## src/rtl/tx_client_arb_pkg.sv

```systemverilog
// Shared types and helpers for the transmit-client round-robin arbiter.
package tx_arb_pkg;

  typedef enum logic [1:0] {
    IDLE     = 2'd0,
    WAIT_ACK = 2'd1,
    XFER     = 2'd2,
    GAP      = 2'd3
  } state_t;

  localparam int N_CL_DEFAULT = 3;

  // Width of a client index / priority pointer; never narrower than one bit.
  function automatic int ptr_width(input int n);
    return (n > 2) ? $clog2(n) : 1;
  endfunction

  localparam int PTR_W_DEFAULT = ptr_width(N_CL_DEFAULT);

endpackage

```

## src/rtl/tx_client_arb_if.sv

```systemverilog
// Ethernet core transmit client port: req/length/ack/strobe/warn/data.
interface tx_client_arb_if #(
  parameter int jumbo_dw = 14
);
  logic                tx_req;
  logic [jumbo_dw-1:0] tx_len;
  logic                tx_ack;
  logic                tx_strobe;
  logic                tx_warn;
  logic [7:0]          tx_data;

  modport master (output tx_req, tx_len, tx_data, input tx_ack, tx_strobe, tx_warn);
  modport slave  (input tx_req, tx_len, tx_data, output tx_ack, tx_strobe, tx_warn);
endinterface

```

## src/rtl/tx_client_arb_rr_pick.sv

```systemverilog
// Combinational round-robin finder: first set request at or after ptr, wrapping.
module rr_pick
  import tx_arb_pkg::*;
#(
  parameter  int n_cl = 3,
  localparam int PW   = ptr_width(n_cl)
) (
  input  logic [n_cl-1:0] req,
  input  logic [PW-1:0]   ptr,
  output logic [n_cl-1:0] onehot,
  output logic [PW-1:0]   idx,
  output logic            any
);

  logic [PW-1:0] cand;

  // NOTE: every variable driven here gets a default before any branch, so no latch is inferred.
  always_comb begin
    onehot = '0;
    idx    = '0;
    any    = 1'b0;
    cand   = '0;
    // Walk from lowest to highest priority so the highest-priority hit is written last.
    for (int k = n_cl - 1; k >= 0; k--) begin
      cand = PW'((int'(ptr) + k) % n_cl);
      if (req[cand]) begin
        onehot       = '0;
        onehot[cand] = 1'b1;
        idx          = cand;
        any          = 1'b1;
      end
    end
  end

endmodule

```

## src/rtl/tx_client_arb.sv

```systemverilog
// Round-robin sharing of one Ethernet transmit client port among n_cl clients;
// a grant is held for a whole packet and handshakes/data are routed to the winner.
module tx_client_arb
  import tx_arb_pkg::*;
#(
  parameter int jumbo_dw    = 14,
  parameter int n_cl        = 3,
  parameter int ack_timeout = 4095
) (
  input  logic                     clk,
  input  logic                     rst_n,
  input  logic [n_cl-1:0]          cl_req,
  input  logic [n_cl*jumbo_dw-1:0] cl_len,
  input  logic [n_cl*8-1:0]        cl_data,
  output logic [n_cl-1:0]          cl_ack,
  output logic [n_cl-1:0]          cl_strobe,
  output logic [n_cl-1:0]          cl_warn,
  tx_client_arb_if.master          tx,
  output logic [n_cl-1:0]          grant,
  output logic                     busy,
  output logic                     timeout_err,
  output logic [15:0]              pkt_count
);

  localparam int PW      = ptr_width(n_cl);
  localparam int CW      = (ack_timeout > 1) ? $clog2(ack_timeout) : 1;
  localparam int TO_LAST = (ack_timeout > 0) ? ack_timeout - 1 : 0;

  state_t              state, state_d;
  logic [n_cl-1:0]     grant_d;
  logic [PW-1:0]       gidx, gidx_d, ptr, ptr_d, next_ptr;
  logic                tx_req_q, tx_req_d;
  logic [jumbo_dw-1:0] tx_len_q, tx_len_d;
  logic                timeout_d;
  logic [15:0]         pkt_count_d;
  logic [CW-1:0]       wcnt, wcnt_d;
  logic                strobe_q, strobe_d;

  logic [n_cl-1:0]     pick_oh;
  logic [PW-1:0]       pick_idx;
  logic                pick_any;

  rr_pick #(.n_cl(n_cl)) u_pick (
    .req    (cl_req),
    .ptr    (ptr),
    .onehot (pick_oh),
    .idx    (pick_idx),
    .any    (pick_any)
  );

  assign next_ptr = (gidx == PW'(n_cl - 1)) ? '0 : gidx + PW'(1);

  always_comb begin
    state_d     = state;
    grant_d     = grant;
    gidx_d      = gidx;
    ptr_d       = ptr;
    tx_req_d    = tx_req_q;
    tx_len_d    = tx_len_q;
    timeout_d   = 1'b0;
    pkt_count_d = pkt_count;
    wcnt_d      = wcnt;
    // Strobe history only counts inside a transfer, so a stale high cannot end the next packet early.
    strobe_d    = (state == XFER) && tx.tx_strobe;
    unique case (state)
      IDLE: begin
        if (pick_any) begin
          grant_d  = pick_oh;
          gidx_d   = pick_idx;
          tx_req_d = 1'b1;
          tx_len_d = cl_len[int'(pick_idx)*jumbo_dw +: jumbo_dw];
          wcnt_d   = '0;
          state_d  = WAIT_ACK;
        end
      end
      WAIT_ACK: begin
        wcnt_d = wcnt + CW'(1);
        if (tx.tx_ack) begin
          tx_req_d = 1'b0;
          state_d  = XFER;
        end else if (!cl_req[gidx]) begin
          tx_req_d = 1'b0;
          grant_d  = '0;
          state_d  = IDLE;
        end else if (ack_timeout != 0 && wcnt == CW'(TO_LAST)) begin
          timeout_d = 1'b1;
          tx_req_d  = 1'b0;
          grant_d   = '0;
          ptr_d     = next_ptr;
          state_d   = IDLE;
        end
      end
      XFER: begin
        if (strobe_q && !tx.tx_strobe) state_d = GAP;
      end
      GAP: begin
        pkt_count_d = pkt_count + 16'd1;
        ptr_d       = next_ptr;
        grant_d     = '0;
        state_d     = IDLE;
      end
      default: state_d = IDLE;
    endcase
  end

  // NOTE: state registers use non-blocking assignments so every flop samples pre-edge values.
  always_ff @(posedge clk or negedge rst_n) begin
    if (!rst_n) begin
      state       <= IDLE;
      grant       <= '0;
      gidx        <= '0;
      ptr         <= '0;
      tx_req_q    <= 1'b0;
      tx_len_q    <= '0;
      timeout_err <= 1'b0;
      pkt_count   <= '0;
      wcnt        <= '0;
      strobe_q    <= 1'b0;
    end else begin
      state       <= state_d;
      grant       <= grant_d;
      gidx        <= gidx_d;
      ptr         <= ptr_d;
      tx_req_q    <= tx_req_d;
      tx_len_q    <= tx_len_d;
      timeout_err <= timeout_d;
      pkt_count   <= pkt_count_d;
      wcnt        <= wcnt_d;
      strobe_q    <= strobe_d;
    end
  end

  // Handshakes pass through combinationally; the state gate drops strobes seen in IDLE/GAP.
  assign cl_ack    = (state == WAIT_ACK && tx.tx_ack)    ? grant : '0;
  assign cl_strobe = (state == XFER     && tx.tx_strobe) ? grant : '0;
  assign cl_warn   = (state == XFER     && tx.tx_warn)   ? grant : '0;
  assign busy      = (state != IDLE);
  assign tx.tx_req = tx_req_q;
  assign tx.tx_len = tx_len_q;

  always_comb begin
    tx.tx_data = 8'h00;
    if (|grant) tx.tx_data = cl_data[int'(gidx)*8 +: 8];
  end

endmodule

```

## src/flat_wrapper.sv

```systemverilog
// flat-port wrapper written by rule: the top's interface ports become plain ports
module tx_client_arb_flat import tx_arb_pkg::*;
#(
  parameter int jumbo_dw    = 14,
  parameter int n_cl        = 3,
  parameter int ack_timeout = 4095
)
  (clk, rst_n, cl_req, cl_len, cl_data, cl_ack, cl_strobe, cl_warn, grant, busy, timeout_err, pkt_count, tx_tx_req, tx_tx_len, tx_tx_data, tx_tx_ack, tx_tx_strobe, tx_tx_warn);
  tx_client_arb_if #(.jumbo_dw(jumbo_dw)) tx_i ();
  input  logic clk;
  input  logic rst_n;
  input  logic [n_cl-1:0] cl_req;
  input  logic [n_cl*jumbo_dw-1:0] cl_len;
  input  logic [n_cl*8-1:0] cl_data;
  output logic [n_cl-1:0] cl_ack;
  output logic [n_cl-1:0] cl_strobe;
  output logic [n_cl-1:0] cl_warn;
  output logic [n_cl-1:0] grant;
  output logic busy;
  output logic timeout_err;
  output logic [15:0] pkt_count;
  output wire logic [$bits(tx_i.tx_req)-1:0] tx_tx_req;
  output wire logic [$bits(tx_i.tx_len)-1:0] tx_tx_len;
  output wire logic [$bits(tx_i.tx_data)-1:0] tx_tx_data;
  input wire logic [$bits(tx_i.tx_ack)-1:0] tx_tx_ack;
  input wire logic [$bits(tx_i.tx_strobe)-1:0] tx_tx_strobe;
  input wire logic [$bits(tx_i.tx_warn)-1:0] tx_tx_warn;
  assign tx_tx_req = tx_i.tx_req;
  assign tx_tx_len = tx_i.tx_len;
  assign tx_tx_data = tx_i.tx_data;
  assign tx_i.tx_ack = tx_tx_ack;
  assign tx_i.tx_strobe = tx_tx_strobe;
  assign tx_i.tx_warn = tx_tx_warn;
  tx_client_arb #(.jumbo_dw(jumbo_dw), .n_cl(n_cl), .ack_timeout(ack_timeout)) u_core (.clk(clk), .rst_n(rst_n), .cl_req(cl_req), .cl_len(cl_len), .cl_data(cl_data), .cl_ack(cl_ack), .cl_strobe(cl_strobe), .cl_warn(cl_warn), .tx(tx_i), .grant(grant), .busy(busy), .timeout_err(timeout_err), .pkt_count(pkt_count));
endmodule
```

## config.mk

```make
export PLATFORM = asap7
export DESIGN_NAME = tx_client_arb_flat
export DESIGN_NICKNAME = d
export VERILOG_FILES = /design/src/rtl/tx_client_arb_pkg.sv /design/src/rtl/tx_client_arb_if.sv /design/src/rtl/tx_client_arb_rr_pick.sv /design/src/rtl/tx_client_arb.sv /design/src/flat_wrapper.sv
export SDC_FILE = /design/constraint.sdc
export NUM_CORES = 1
export LEC_CHECK = 0
export BUFFER_PORTS_ARGS = -buffer_cell BUFx4_ASAP7_75t_R
export CORE_MARGIN = 2
export CORE_UTILIZATION = 45
export CORNER = BC
export DETAILED_ROUTE_END_ITERATION = 10
export MAX_ROUTING_LAYER = M5
export PLACE_DENSITY = 0.72
export REMOVE_ABC_BUFFERS = 1
export SLEW_MARGIN = 20
export SYNTH_ARGS = -nofsm -noshare
export SYNTH_HDL_FRONTEND = slang
export SYNTH_SLANG_ARGS = --single-unit
```

## constraint.sdc

```tcl
# times in ps, capacitances in fF
create_clock -name clk -period 300 [get_ports clk]
set_input_delay 60 -clock clk [delete_from_list [all_inputs] [get_ports clk]]
set_output_delay 60 -clock clk [all_outputs]
set_load 2 [all_outputs]
```

[Word level (Yosys, flattened, before mapping)]
Cells that the tools add are included.
Storage, ports and cells
  register bits: 54
  bits in latches: 0
  RAM bits: 0
  ROM bits: 0
  input bits: 74
  word-level logic and storage cells: 114
  memories kept: 0
Cells by class
  $add $sub $neg: 5
  $mul: 1
  divide/modulo/power cells: 3
  $lt $le $gt $ge: 7
  equality and inequality tests: 12
  shift-type cells: 2
  mux-type cells: 54
  bitwise operators: 0
  reduce and logical (&&, ||, !) cells: 20
Operators by type and width (number)
  32-bit by 3-bit modulo with 32-bit output, second input constant: 2
  42-bit by 32-bit variable part select with 14-bit output: 1
  3-bit by 3-bit modulo with 32-bit output, second input constant: 1
  3-bit 2-to-1 mux: 10
  2-bit 2-to-1 mux: 12
  12-bit one-hot mux with 2 select lines: 1
  24-bit by 6-bit variable part select with 8-bit output: 1
  1-bit 2-to-1 mux: 18
  16-bit by 1-bit adder with 16-bit output, second input constant: 1
  12-bit by 1-bit adder with 12-bit output, second input constant: 1
  12-bit == test, second input constant: 1
  2-bit by 3-bit less-than comparator with 1-bit output, second input constant: 4
  12-bit 2-to-1 mux: 1
  3-bit one-hot mux with 3 select lines: 1
  1-bit binary-select mux with 2-bit select: 4
  8-bit 2-to-1 mux: 1
  2-bit by 1-bit != test with 1-bit output, second input constant: 4
  2-bit one-hot mux with 4 select lines: 1
  4-bit AND reduction: 2
  1-bit logical AND: 7
  1-bit demux with 2-bit select: 3
  2-bit == test, second input constant: 3
  2-bit by 1-bit greater-or-equal comparator with 1-bit output, second input constant: 3
  3-bit AND reduction: 2
  other kinds (16): 19

[Longest topological paths before layout]
Gate-level depths: netlist of run 1.
  depth in word-level cells: 11
  mapped depth: 7
  mapped depth without buffers: 5

[By module]
A second synthesis of run 1 with hierarchy kept.
Unflattened totals
  cell total of the unflattened synthesis: 355
  area, all modules: 48.070 um2
Modules (own cells, without submodules)
  tx_client_arb: times used 1, cells an instance 340, area each 46.641 um2
  rr_pick: times used 1, cells an instance 15, area each 1.429 um2

[Worst setup path before layout of run 1]
OpenSTA, ideal clock, no wires.
  path type: register to register
  start point: register u_core.state[1]
  end point: register u_core.pkt_count[15]
  library setup time: 15.3 ps
  arrival: 208.6 ps
  data required time: 284.7 ps
  setup slack: 76.1 ps
  cell stages (with the launch flop): 6
  path through: DFFASRHQNx1 OR4x1 OR5x1 OR4x1 OR4x1 XNOR2x1
On the way
  word-level cells in the longest chain between the ends: 1
RTL lines
  from (decl): line tx_client_arb.sv:29  | state_t state, state_d;
  from (signal assigned): line tx_client_arb.sv:120  | state <= state_d;
  2-bit == test: line tx_client_arb.sv:65  | unique case (state)
  to (signal assigned): line tx_client_arb.sv:127  | pkt_count <= pkt_count_d;
  to (decl): line tx_client_arb.sv:22  | output logic [15:0] pkt_count
Every way passes these cells.
A chain may end at the register's enable or synchronous reset.

[Worst setup path after layout of run 1]
  start point: register u_core.gidx[0]
  end point: output tx_tx_data[5]
On the way
  word-level cells in the longest chain between the ends: 2
RTL lines
  from (decl): line tx_client_arb.sv:31  | logic [PW-1:0] gidx, gidx_d, ptr, ptr_d, next_ptr;
  from (signal assigned): line tx_client_arb.sv:122  | gidx <= gidx_d;
  24-bit by 6-bit variable part select with 8-bit output: line tx_client_arb.sv:143  | if (|grant) tx.tx_data = cl_data[int'(gidx)*8 +: 8];
  8-bit 2-to-1 mux: line tx_client_arb.sv:143
  to (decl): line flat_wrapper.sv:24  | output wire logic [$bits(tx_i.tx_data)-1:0] tx_tx_data;
Every way passes these cells.

==> results of run 1 <==
## flip-flops by register name, summed over array words and instances, names as in the netlist, 2 cells and up
register,flops
u_core.state,2
u_core.gidx,2
u_core.ptr,2
u_core.pkt_count,16
u_core.wcnt,12
u_core.tx.tx_len,14
u_core.grant,3
## logic make-up (layout without fill, tap and decap cells)
logic type	Yosys count	after routing
buf+inv	86	206
xor+xnor	13	13
other cells	1	54
compound gates	111	111
flops	54	54
simple gates	127	127
## power breakdown
part	leakage [nW]	total, mW	internal, mW	switching (mW)
clock	0.631	0.147	0.0590	0.0877
sequential	5.81	0.401	0.334	0.0675
combinational	29.4	0.895	0.478	0.418
total	35.8	1.44	0.870	0.573
## cell type report
cell class,instances,area [µm²]
Fill cell,653,42.97
Multi-Input combinational cell,251,26.80
Sequential cell,54,20.47
Timing Repair Buffer,133,13.47
Inverter,65,2.843
Tie cell,54,2.362
Tap cell,78,2.274
Clock buffer,6,0.6853
Clock inverter,2,0.1458
## through the flow
| stage | std cells | hold WS [ps] | power (mW) | setup slack (ps) | util |
|---|---|---|---|---|---|
| floorplan | 424 | 43.10 | 1.003 | 46.65 | - |
| global placement | 631 | 41.76 | 1.286 | 61.40 | 0.6059 |
| detailed placement | 631 | 42.24 | 1.294 | 57.02 | 0.6059 |
| CTS | 639 | 31.36 | 1.438 | 5.718 | 0.6133 |
| global route | 643 | 29.36 | 1.501 | 10.74 | 0.6164 |
| finish | 643 | 27.72 | 1.443 | 20.37 | 0.6164 |
## routing by layer
metal	global-route usage	wire length [µm]	up-vias
M1	-	-	1640
M2	0.1400	439	2314
M5	0.03814	101	0
M3	0.1360	587	272
M4	0.04350	174	81
M6	-	0	0
M7	-	0	-
## Yosys cell counts, drive strengths merged
cell and n:
AO32 4, AND3 12, OR5 3, AO21 28
AND4 4, OR4 13, OA211 3, AO222 14
XNOR2 12, INV 65, XOR2 1, AO22 22
NOR2 10, NAND3 2, DFFASRHQN 54, OAI21 11
AND2 40, BUF 21, NAND2 23, OAI22 1
AO221 2, AOI21 2, OR2 6, OR3 14
TIEHI 1, OA21 22, OA22 2
## critical path, stage by stage (launching register included)
cell and delay, ps:
DFFASRHQNx1 68, INVx1 24, AND2x2 26, AO22x1 21, AND2x2 15, BUFx4 18
## worst max-delay path by stage
stage,cells after the start,from,end
global placement,5,u_core.gidx[1]$_DFFE_PN0P_,tx_tx_data[1]
global route,5,u_core.gidx[0]$_DFFE_PN0P_,tx_tx_data[5]
detailed placement,5,u_core.gidx[1]$_DFFE_PN0P_,tx_tx_data[5]
floorplan,5,u_core.state[1]$_DFFE_PN0P_,u_core.pkt_count[15]$_DFFE_PN0P_
CTS,5,u_core.gidx[1]$_DFFE_PN0P_,tx_tx_data[2]
finish,5,u_core.gidx[0]$_DFFE_PN0P_,tx_tx_data[5]
==> flow_summary.toml, run 1 <==
[global_route]
grt_pass1_wl_mm = 2.014
grt_pass1_vias = 4083
grt_use_total = 0.09417
grt_overflow_total = 0
grt_max_degree = 55

[drt]
dr.pass1.iters = 4
drtAntennaViolNets = 0
dr_total_vias = 4307
wl_mm = 1.303
drc_errors = 0
post_drt_wl_per_cell_um = 2.026
drt-vias-per-instance = 6.698
drt_iter0_markers = 79

[critical_path]
startpoint_type = "flop"
r2r_cells = 5
r2r_slack_ps = 67
crit_required_ps = 240
worstPathArrival_ps = 220
cp_max_fo = 13
r2r_start = "u_core.pkt_count[0]$_DFFE_PN0P_"
r2r-end = "u_core.pkt_count[15]$_DFFE_PN0P_"
end_kind = "output pin"
crit_type = "reg -> out"

[floorplan]
dieArea_um2 = 216.6
initial_core_util = 0.4614
die_h_um = 14.72
pin_count = 127
die_w_um = 14.72
core-area_um2 = 112.0
fp-row-count = 39

[synthesis]
yosysTopAreaCell = "DFFASRHQNx1"
synth.cell_area_um2 = 51.69
yosys.area_share.simple = 0.2243
synth-seq-cells = 54
yosys.cell_types.count = 28
synth_xor_area_frac = 0.04090
yosysWarnings = 1
synth.area.top_cells = "DFFASRHQNx1, AND2x2, AO22x1, INVx1, AO21x1"
synth-seq-area-share = 0.3961
syn_inst = 392
synth-adder-area-share = 0
synth_comb_area_leader = "compound AO/OA/AOI/OAI gates"
synth_compound_area_frac = 0.2533
netlist.area_leader.share = 0.3961
syn_avg_cell_area_um2 = 0.1319

[final_layout]
drive_gt1_frac = 0.4230
final_cell_mix = "BUFx4, INVx1, DFFASRHQNx1, TIEHIx1, AND2x2"
postLayoutCellArea_um2 = 69.05
syn2layout_area_growth_pct = 33.60
final_common_cell = "BUFx4"
n_antenna_cell = 0
nNetsFinal = 638

[clock_network]
cts.sinks = 54
cts.reportedPaths.clkPinSlew_ps = 23
ctsHoldBuffers = 0
cts_setup_buffers = 0
ctsResizeCount = 0
clock_latency_ps = 46
cts_made_buffers = 5
htree_levels = 2
clockBufferDepth = 2
cts_root_buf = "BUFx4"
cts_tree = "built"

[place]
io_buffer_count = 126
placed_area_um2 = 67.87
dp_hpwl_mm = 1.043
gp_congestion = 0.6337

[power_and_ir_drop]
p_leak_nw = 35.81
ir_worst_vdd_mv = 6.660
powerDensity_mw_per_mm2 = 20900

[sta]
finalSetupViolations = 0
tns_ps = 0
fin_skew_ps = 3.828
min_period_over_period = 0.9321
period_needed_ps = 279.6
grt_setup_unrepaired = "no"
relSlewSlack = 0.6551
max_freq_mhz = 3576
tightestPinTransition_ps = 110.4
drv_slew = 0
finalHoldViolCount = 0

[min_path]
hold_path.class = "in -> async"

[run_status]
status = "completed"

[run]
drv_cap = 0
(Power assumes the default switching activity.)
==> inputs of run 2 (changes only) <==
--- a/config.mk
+++ b/config.mk
@@ -11,7 +11,7 @@
 export CORNER = BC
 export DETAILED_ROUTE_END_ITERATION = 10
 export MAX_ROUTING_LAYER = M5
-export PLACE_DENSITY = 0.72
+export PLACE_DENSITY = 0.76
 export REMOVE_ABC_BUFFERS = 1
 export SLEW_MARGIN = 20
 export SYNTH_ARGS = -nofsm -noshare
==> run 2 against run 1 <==
Effect of this change: register-to-register slack about the same; die area unchanged; flip-flop and latch count unchanged; critical path type unchanged; utilization decreased by 0.26 points; fmax about the same.
==> flow_summary.toml, run 2 (synthesized netlist as in run 1, its figures left out) <==
[run_status]
status = "completed"

[sta]
finalSetupViolations = 0
min_period_over_period = 0.9319
relSlewSlack = 0.6637
fin_skew_ps = 4.169
finalHoldViolCount = 0
tightestPinTransition_ps = 107.6
period_needed_ps = 279.6
max_freq_mhz = 3577
tns_ps = 0
drv_slew = 0
grt_setup_unrepaired = "no"

[min_path]
hold_path.class = "in -> async"

[drt]
dr_total_vias = 4287
post_drt_wl_per_cell_um = 2.069
wl_m3_um = 631
drtAntennaViolNets = 0
drc_errors = 0
m4_length_um = 155
wl_mm = 1.324
drt_iter0_markers = 126
drt-vias-per-instance = 6.698
m2_length_um = 432
dr.pass1.iters = 4

[critical_path]
cp_slowest_cell = "DFFASRHQNx1"
crit_top_cell = "AND2x2"
crit_type = "reg -> out"
startpoint_type = "flop"
end_kind = "output pin"
critical_path.cell_chain = "INVx1 -> AND2x2 -> AO22x1 -> AND2x2 -> BUFx4"
r2r_slack_ps = 67
crit_required_ps = 240
cp_max_fo = 13
critPathMaxStageDelay_ps = 68
worstPathArrival_ps = 220

[floorplan]
fp-row-count = 39
dieArea_um2 = 216.6
die_h_um = 14.72
core-area_um2 = 112.0
initial_core_util = 0.4614
pin_count = 127
die_w_um = 14.72

[clock_network]
ctsResizeCount = 0
htree_levels = 2
cts_made_buffers = 5
ctsHoldBuffers = 0
cts_root_buf = "BUFx4"
cts.reportedPaths.clkPinSlew_ps = 24
cts_tree = "built"
cts_setup_buffers = 0
cts.sinks = 54
clockBufferDepth = 2
clock_latency_ps = 46

[global_route]
grt_max_degree = 55
grt_pass1_wl_mm = 2.078
grt_use_total = 0.09648
grt_pass1_vias = 4124
grt_overflow_total = 0

[place]
gp_congestion = 0.6094
io_buffer_count = 126
dp_hpwl_mm = 1.070

[power_and_ir_drop]
p_leak_nw = 35.46
ir_worst_vdd_mv = 6.936
finalPower_mw = 1.430
powerDensity_mw_per_mm2 = 20790

[final_layout]
final_common_cell = "BUFx4"
fin_util = 0.6138
top_register = "u_core.pkt_count"
multiInputGateArea_um2 = 26.80
nNetsFinal = 635
largest_reg_flops = 16
syn2layout_area_growth_pct = 33.03
nFillCells = 631
n_antenna_cell = 0
drive_gt1_frac = 0.4199
regArea_um2 = 20.47
final_cell_mix = "BUFx4, INVx1, DFFASRHQNx1, TIEHIx1, AND2x2"

[run]
drv_cap = 0
run 2: worst paths after layout:
| path | depth (start not counted) | to | from |
|---|---|---|---|
| setup / recovery | 5 | tx_tx_data[6] | u_core.gidx[0]$_DFFE_PN0P_ |
| hold / removal | 1 | u_core.wcnt[5]$_DFFE_PN0P_ | rst_n |
| min in group clk | 3 | u_core.strobe_q$_DFF_PN0_ | tx_tx_strobe |
| hold reg to reg | 2 | u_core.pkt_count[15]$_DFFE_PN0P_ | u_core.pkt_count[15]$_DFFE_PN0P_ |
| max in group asynchronous | 1 | u_core.tx.tx_len[8]$_DFFE_PN0P_ | rst_n |
| setup reg to reg | 5 | u_core.pkt_count[15]$_DFFE_PN0P_ | u_core.pkt_count[0]$_DFFE_PN0P_ |
run 2: cell type report:
cell class	count	share of cell area
Sequential cell	54	0.2977
Tie cell	54	0.03435
Tap cell	78	0.03308
Clock inverter	3	0.004241
Clock buffer	5	0.007422
Multi-Input combinational cell	251	0.3897
Timing Repair Buffer	130	0.1921
Inverter	65	0.04135
run 2: routing by layer:
metal / vias up / track usage / part of all wire
M7: - / - / 0
M6: 0 / - / 0
M5: 0 / 0.03757 / 0.079
M4: 76 / 0.03910 / 0.12
M3: 262 / 0.1454 / 0.48
M2: 2317 / 0.1426 / 0.33
M1: 1632 / - / -
run 2: through the flow:
stage | hold WS [ps] | instance area, µm² | setup WS, ps | cells
2_1_floorplan | 43.10 | 52.47 | 46.65 | 424
3_3_place_gp | 41.97 | 67.96 | 73.73 | 632
3_5_place_dp | 41.84 | 67.96 | 69.94 | 632
4_1_cts | 30.34 | 68.76 | 21.97 | 640
5_1_grt | 30.43 | 68.76 | 13.41 | 640
6_report | 28.95 | 68.76 | 20.44 | 640
run 2: worst max-delay path, delay by kind of cell, from the launching register on:
kind	cells	cell delay, ps
AO/OA/AOI/OAI	1	22
buffers and inverters	2	40
flip-flops	1	68
AND/OR/NAND/NOR	2	41
run 2: power by group:
group	switching, mW	total [mW]	leakage, nW	internal [mW]
logic	0.415	0.884	29.0	0.469
registers	0.0698	0.404	5.81	0.334
clock network	0.0936	0.142	0.609	0.0484
==> inputs of run 3 (changes only) <==
--- a/config.mk
+++ b/config.mk
@@ -10,7 +10,6 @@
 export CORE_UTILIZATION = 45
 export CORNER = BC
 export DETAILED_ROUTE_END_ITERATION = 10
-export MAX_ROUTING_LAYER = M5
 export PLACE_DENSITY = 0.76
 export REMOVE_ABC_BUFFERS = 1
 export SLEW_MARGIN = 20
==> run 3 against run 2 <==
Effect of this change: first-iteration DRC count fell by 17%; largest power group unchanged; register-to-register slack got worse by 2 ps; sequential share of layout area decreased by 0.13 points; utilization increased by 0.27 points; critical endpoint unchanged; final area up 0.45%; die area did not move; hold slack worse by 0.67 ps; clock power grew 3%; flip-flop and latch count stayed put; routed wire length is 0.68% lower; non-clock buffer count up 1.
==> flow_summary.toml, run 3 (synthesized netlist as in run 1, its figures left out) <==
[power_and_ir_drop]
powerDensity_mw_per_mm2 = 20770
finalPower_mw = 1.434
p_clk_frac = 0.102
swShare = 0.4040
p_leak_nw = 35.57
ir_worst_vdd_mv = 7.541
p_int_mw = 0.8549
pwr-share-seq = 0.281
switchingPower_mw = 0.5795
comb_power_share = 0.617

[floorplan]
dieArea_um2 = 216.6
pin_count = 127
initial_core_util = 0.4614
die_h_um = 14.72
core-area_um2 = 112.0
fp-row-count = 39
die_w_um = 14.72

[final_layout]
regArea_um2 = 20.47
final_cell_mix = "BUFx4, INVx1, DFFASRHQNx1, TIEHIx1, AND2x2"
drive_gt1_frac = 0.4210
syn2layout_area_growth_pct = 33.63
nFillCells = 634
final_common_cell = "BUFx4"
top_register = "u_core.pkt_count"
n_antenna_cell = 0
multiInputGateArea_um2 = 26.80
largest_reg_flops = 16
nNetsFinal = 636

[clock_network]
ctsResizeCount = 0
cts.sinks = 54
htree_levels = 2
ctsHoldBuffers = 0
clockBufferDepth = 2
cts_root_buf = "BUFx4"
cts_made_buffers = 5
cts.reportedPaths.clkPinSlew_ps = 24
clock_latency_ps = 45
cts_tree = "built"

[run_status]
status = "completed"

[sta]
tightestPinTransition_ps = 108.9
finalSetupViolations = 0
min_period_over_period = 0.9290
whs_ps = 28.28
finalHoldViolCount = 0
fin_skew_ps = 3.437
grt_setup_unrepaired = "no"
drv_slew = 0
tns_ps = 0
period_needed_ps = 278.7
relSlewSlack = 0.6595
max_freq_mhz = 3588

[min_path]
hold_path.class = "in -> async"

[critical_path]
cp_max_fo = 13
crit_start = "u_core.gidx[0]$_DFFE_PN0P_"
crit_top_cell = "AND2x2"
crit_required_ps = 240
crit_type = "reg -> out"
worstPathArrival_ps = 219
end_kind = "output pin"
path_buf_inv = 2
crit_family = "flip-flops"
cp_slowest_cell = "DFFASRHQNx1"
r2r_start = "u_core.pkt_count[0]$_DFFE_PN0P_"
startpoint_type = "flop"
critical_path.cell_chain = "INVx1 -> AND2x2 -> AO22x1 -> AND2x2 -> BUFx4"
critPathMaxStageDelay_ps = 69

[global_route]
grt_pass1_wl_mm = 2.072
grt_overflow_total = 0
grt_max_degree = 55
grt_pass1_vias = 4155
grt_use_total = 0.07323

[drt]
dr_total_vias = 4274
wl_mm = 1.315
dr.pass1.iters = 4
drtAntennaViolNets = 0
drt-vias-per-instance = 6.668
drc_errors = 0
drt_iter0_markers = 104
post_drt_wl_per_cell_um = 2.051

[place]
io_buffer_count = 126
dp_hpwl_mm = 1.058
gp_congestion = 0.5538

[run]
drv_cap = 0
## run 3: cell types whose count changed in the layout (fill, tap and decap cells not counted), sizes merged
cell,delta
BUF,+1
CKINVDC,+1
INV,-1
## run 3: power by group through the flow
stage / combinational [mW] / clock (mW) / sequential [mW]
2_1_floorplan: 0.579 / 0 / 0.423
3_3_place_gp: 0.869 / 0 / 0.415
3_5_place_dp: 0.877 / 0 / 0.417
4_1_cts: 0.880 / 0.148 / 0.410
5_1_grt: 0.928 / 0.155 / 0.409
6_report: 0.885 / 0.146 / 0.404
## run 3: final cells by class
type                            instances  area share
Clock buffer                            5    0.007389
Clock inverter                          3    0.007389
Inverter                               65     0.04117
Multi-Input combinational cell        251      0.3880
Sequential cell                        54      0.2964
Tap cell                               78     0.03293
Tie cell                               54     0.03420
Timing Repair Buffer                  131      0.1925
## run 3: worst paths after layout
path,endpoint,slack (ps),depth (start not counted)
max,tx_tx_data[6],21,5
min,u_core.wcnt[2]$_DFFE_PN0P_,28,1
max reg2reg,u_core.pkt_count[15]$_DFFE_PN0P_,65,5
min reg2reg,u_core.pkt_count[15]$_DFFE_PN0P_,43,2
max in group asynchronous,u_core.tx.tx_len[8]$_DFFE_PN0P_,244,1
min in group clk,u_core.strobe_q$_DFF_PN0_,33,3
## run 3: per-stage QoR
step	instances	utilization	setup slack, ps	instance area, µm²
after detailed placement	631	0.6059	57.20	67.87
after CTS	639	0.6150	4.976	68.89
final	641	0.6166	21.30	69.07
after global routing	641	0.6166	12.76	69.07
after floorplan	424	-	46.65	52.47
after global placement	631	0.6059	61.79	67.87
## run 3: what timing repair did
item / in CTS / in global routing
setup buffers: 0 / 2
setup endpoints to repair: 0 / 8
endpoints found under the hold margin: 0 / 0
## run 3: layer usage
layer | wire length (µm) | up-vias | GRT usage | share of wire
M5 | 90 | 0 | 0.03156 | 0.068
M1 | - | 1635 | - | -
M2 | 421 | 2246 | 0.1389 | 0.32
M4 | 193 | 82 | 0.04589 | 0.15
M3 | 608 | 311 | 0.1445 | 0.46
M7 | 0 | - | 0 | 0
M6 | 0 | 0 | 0 | 0
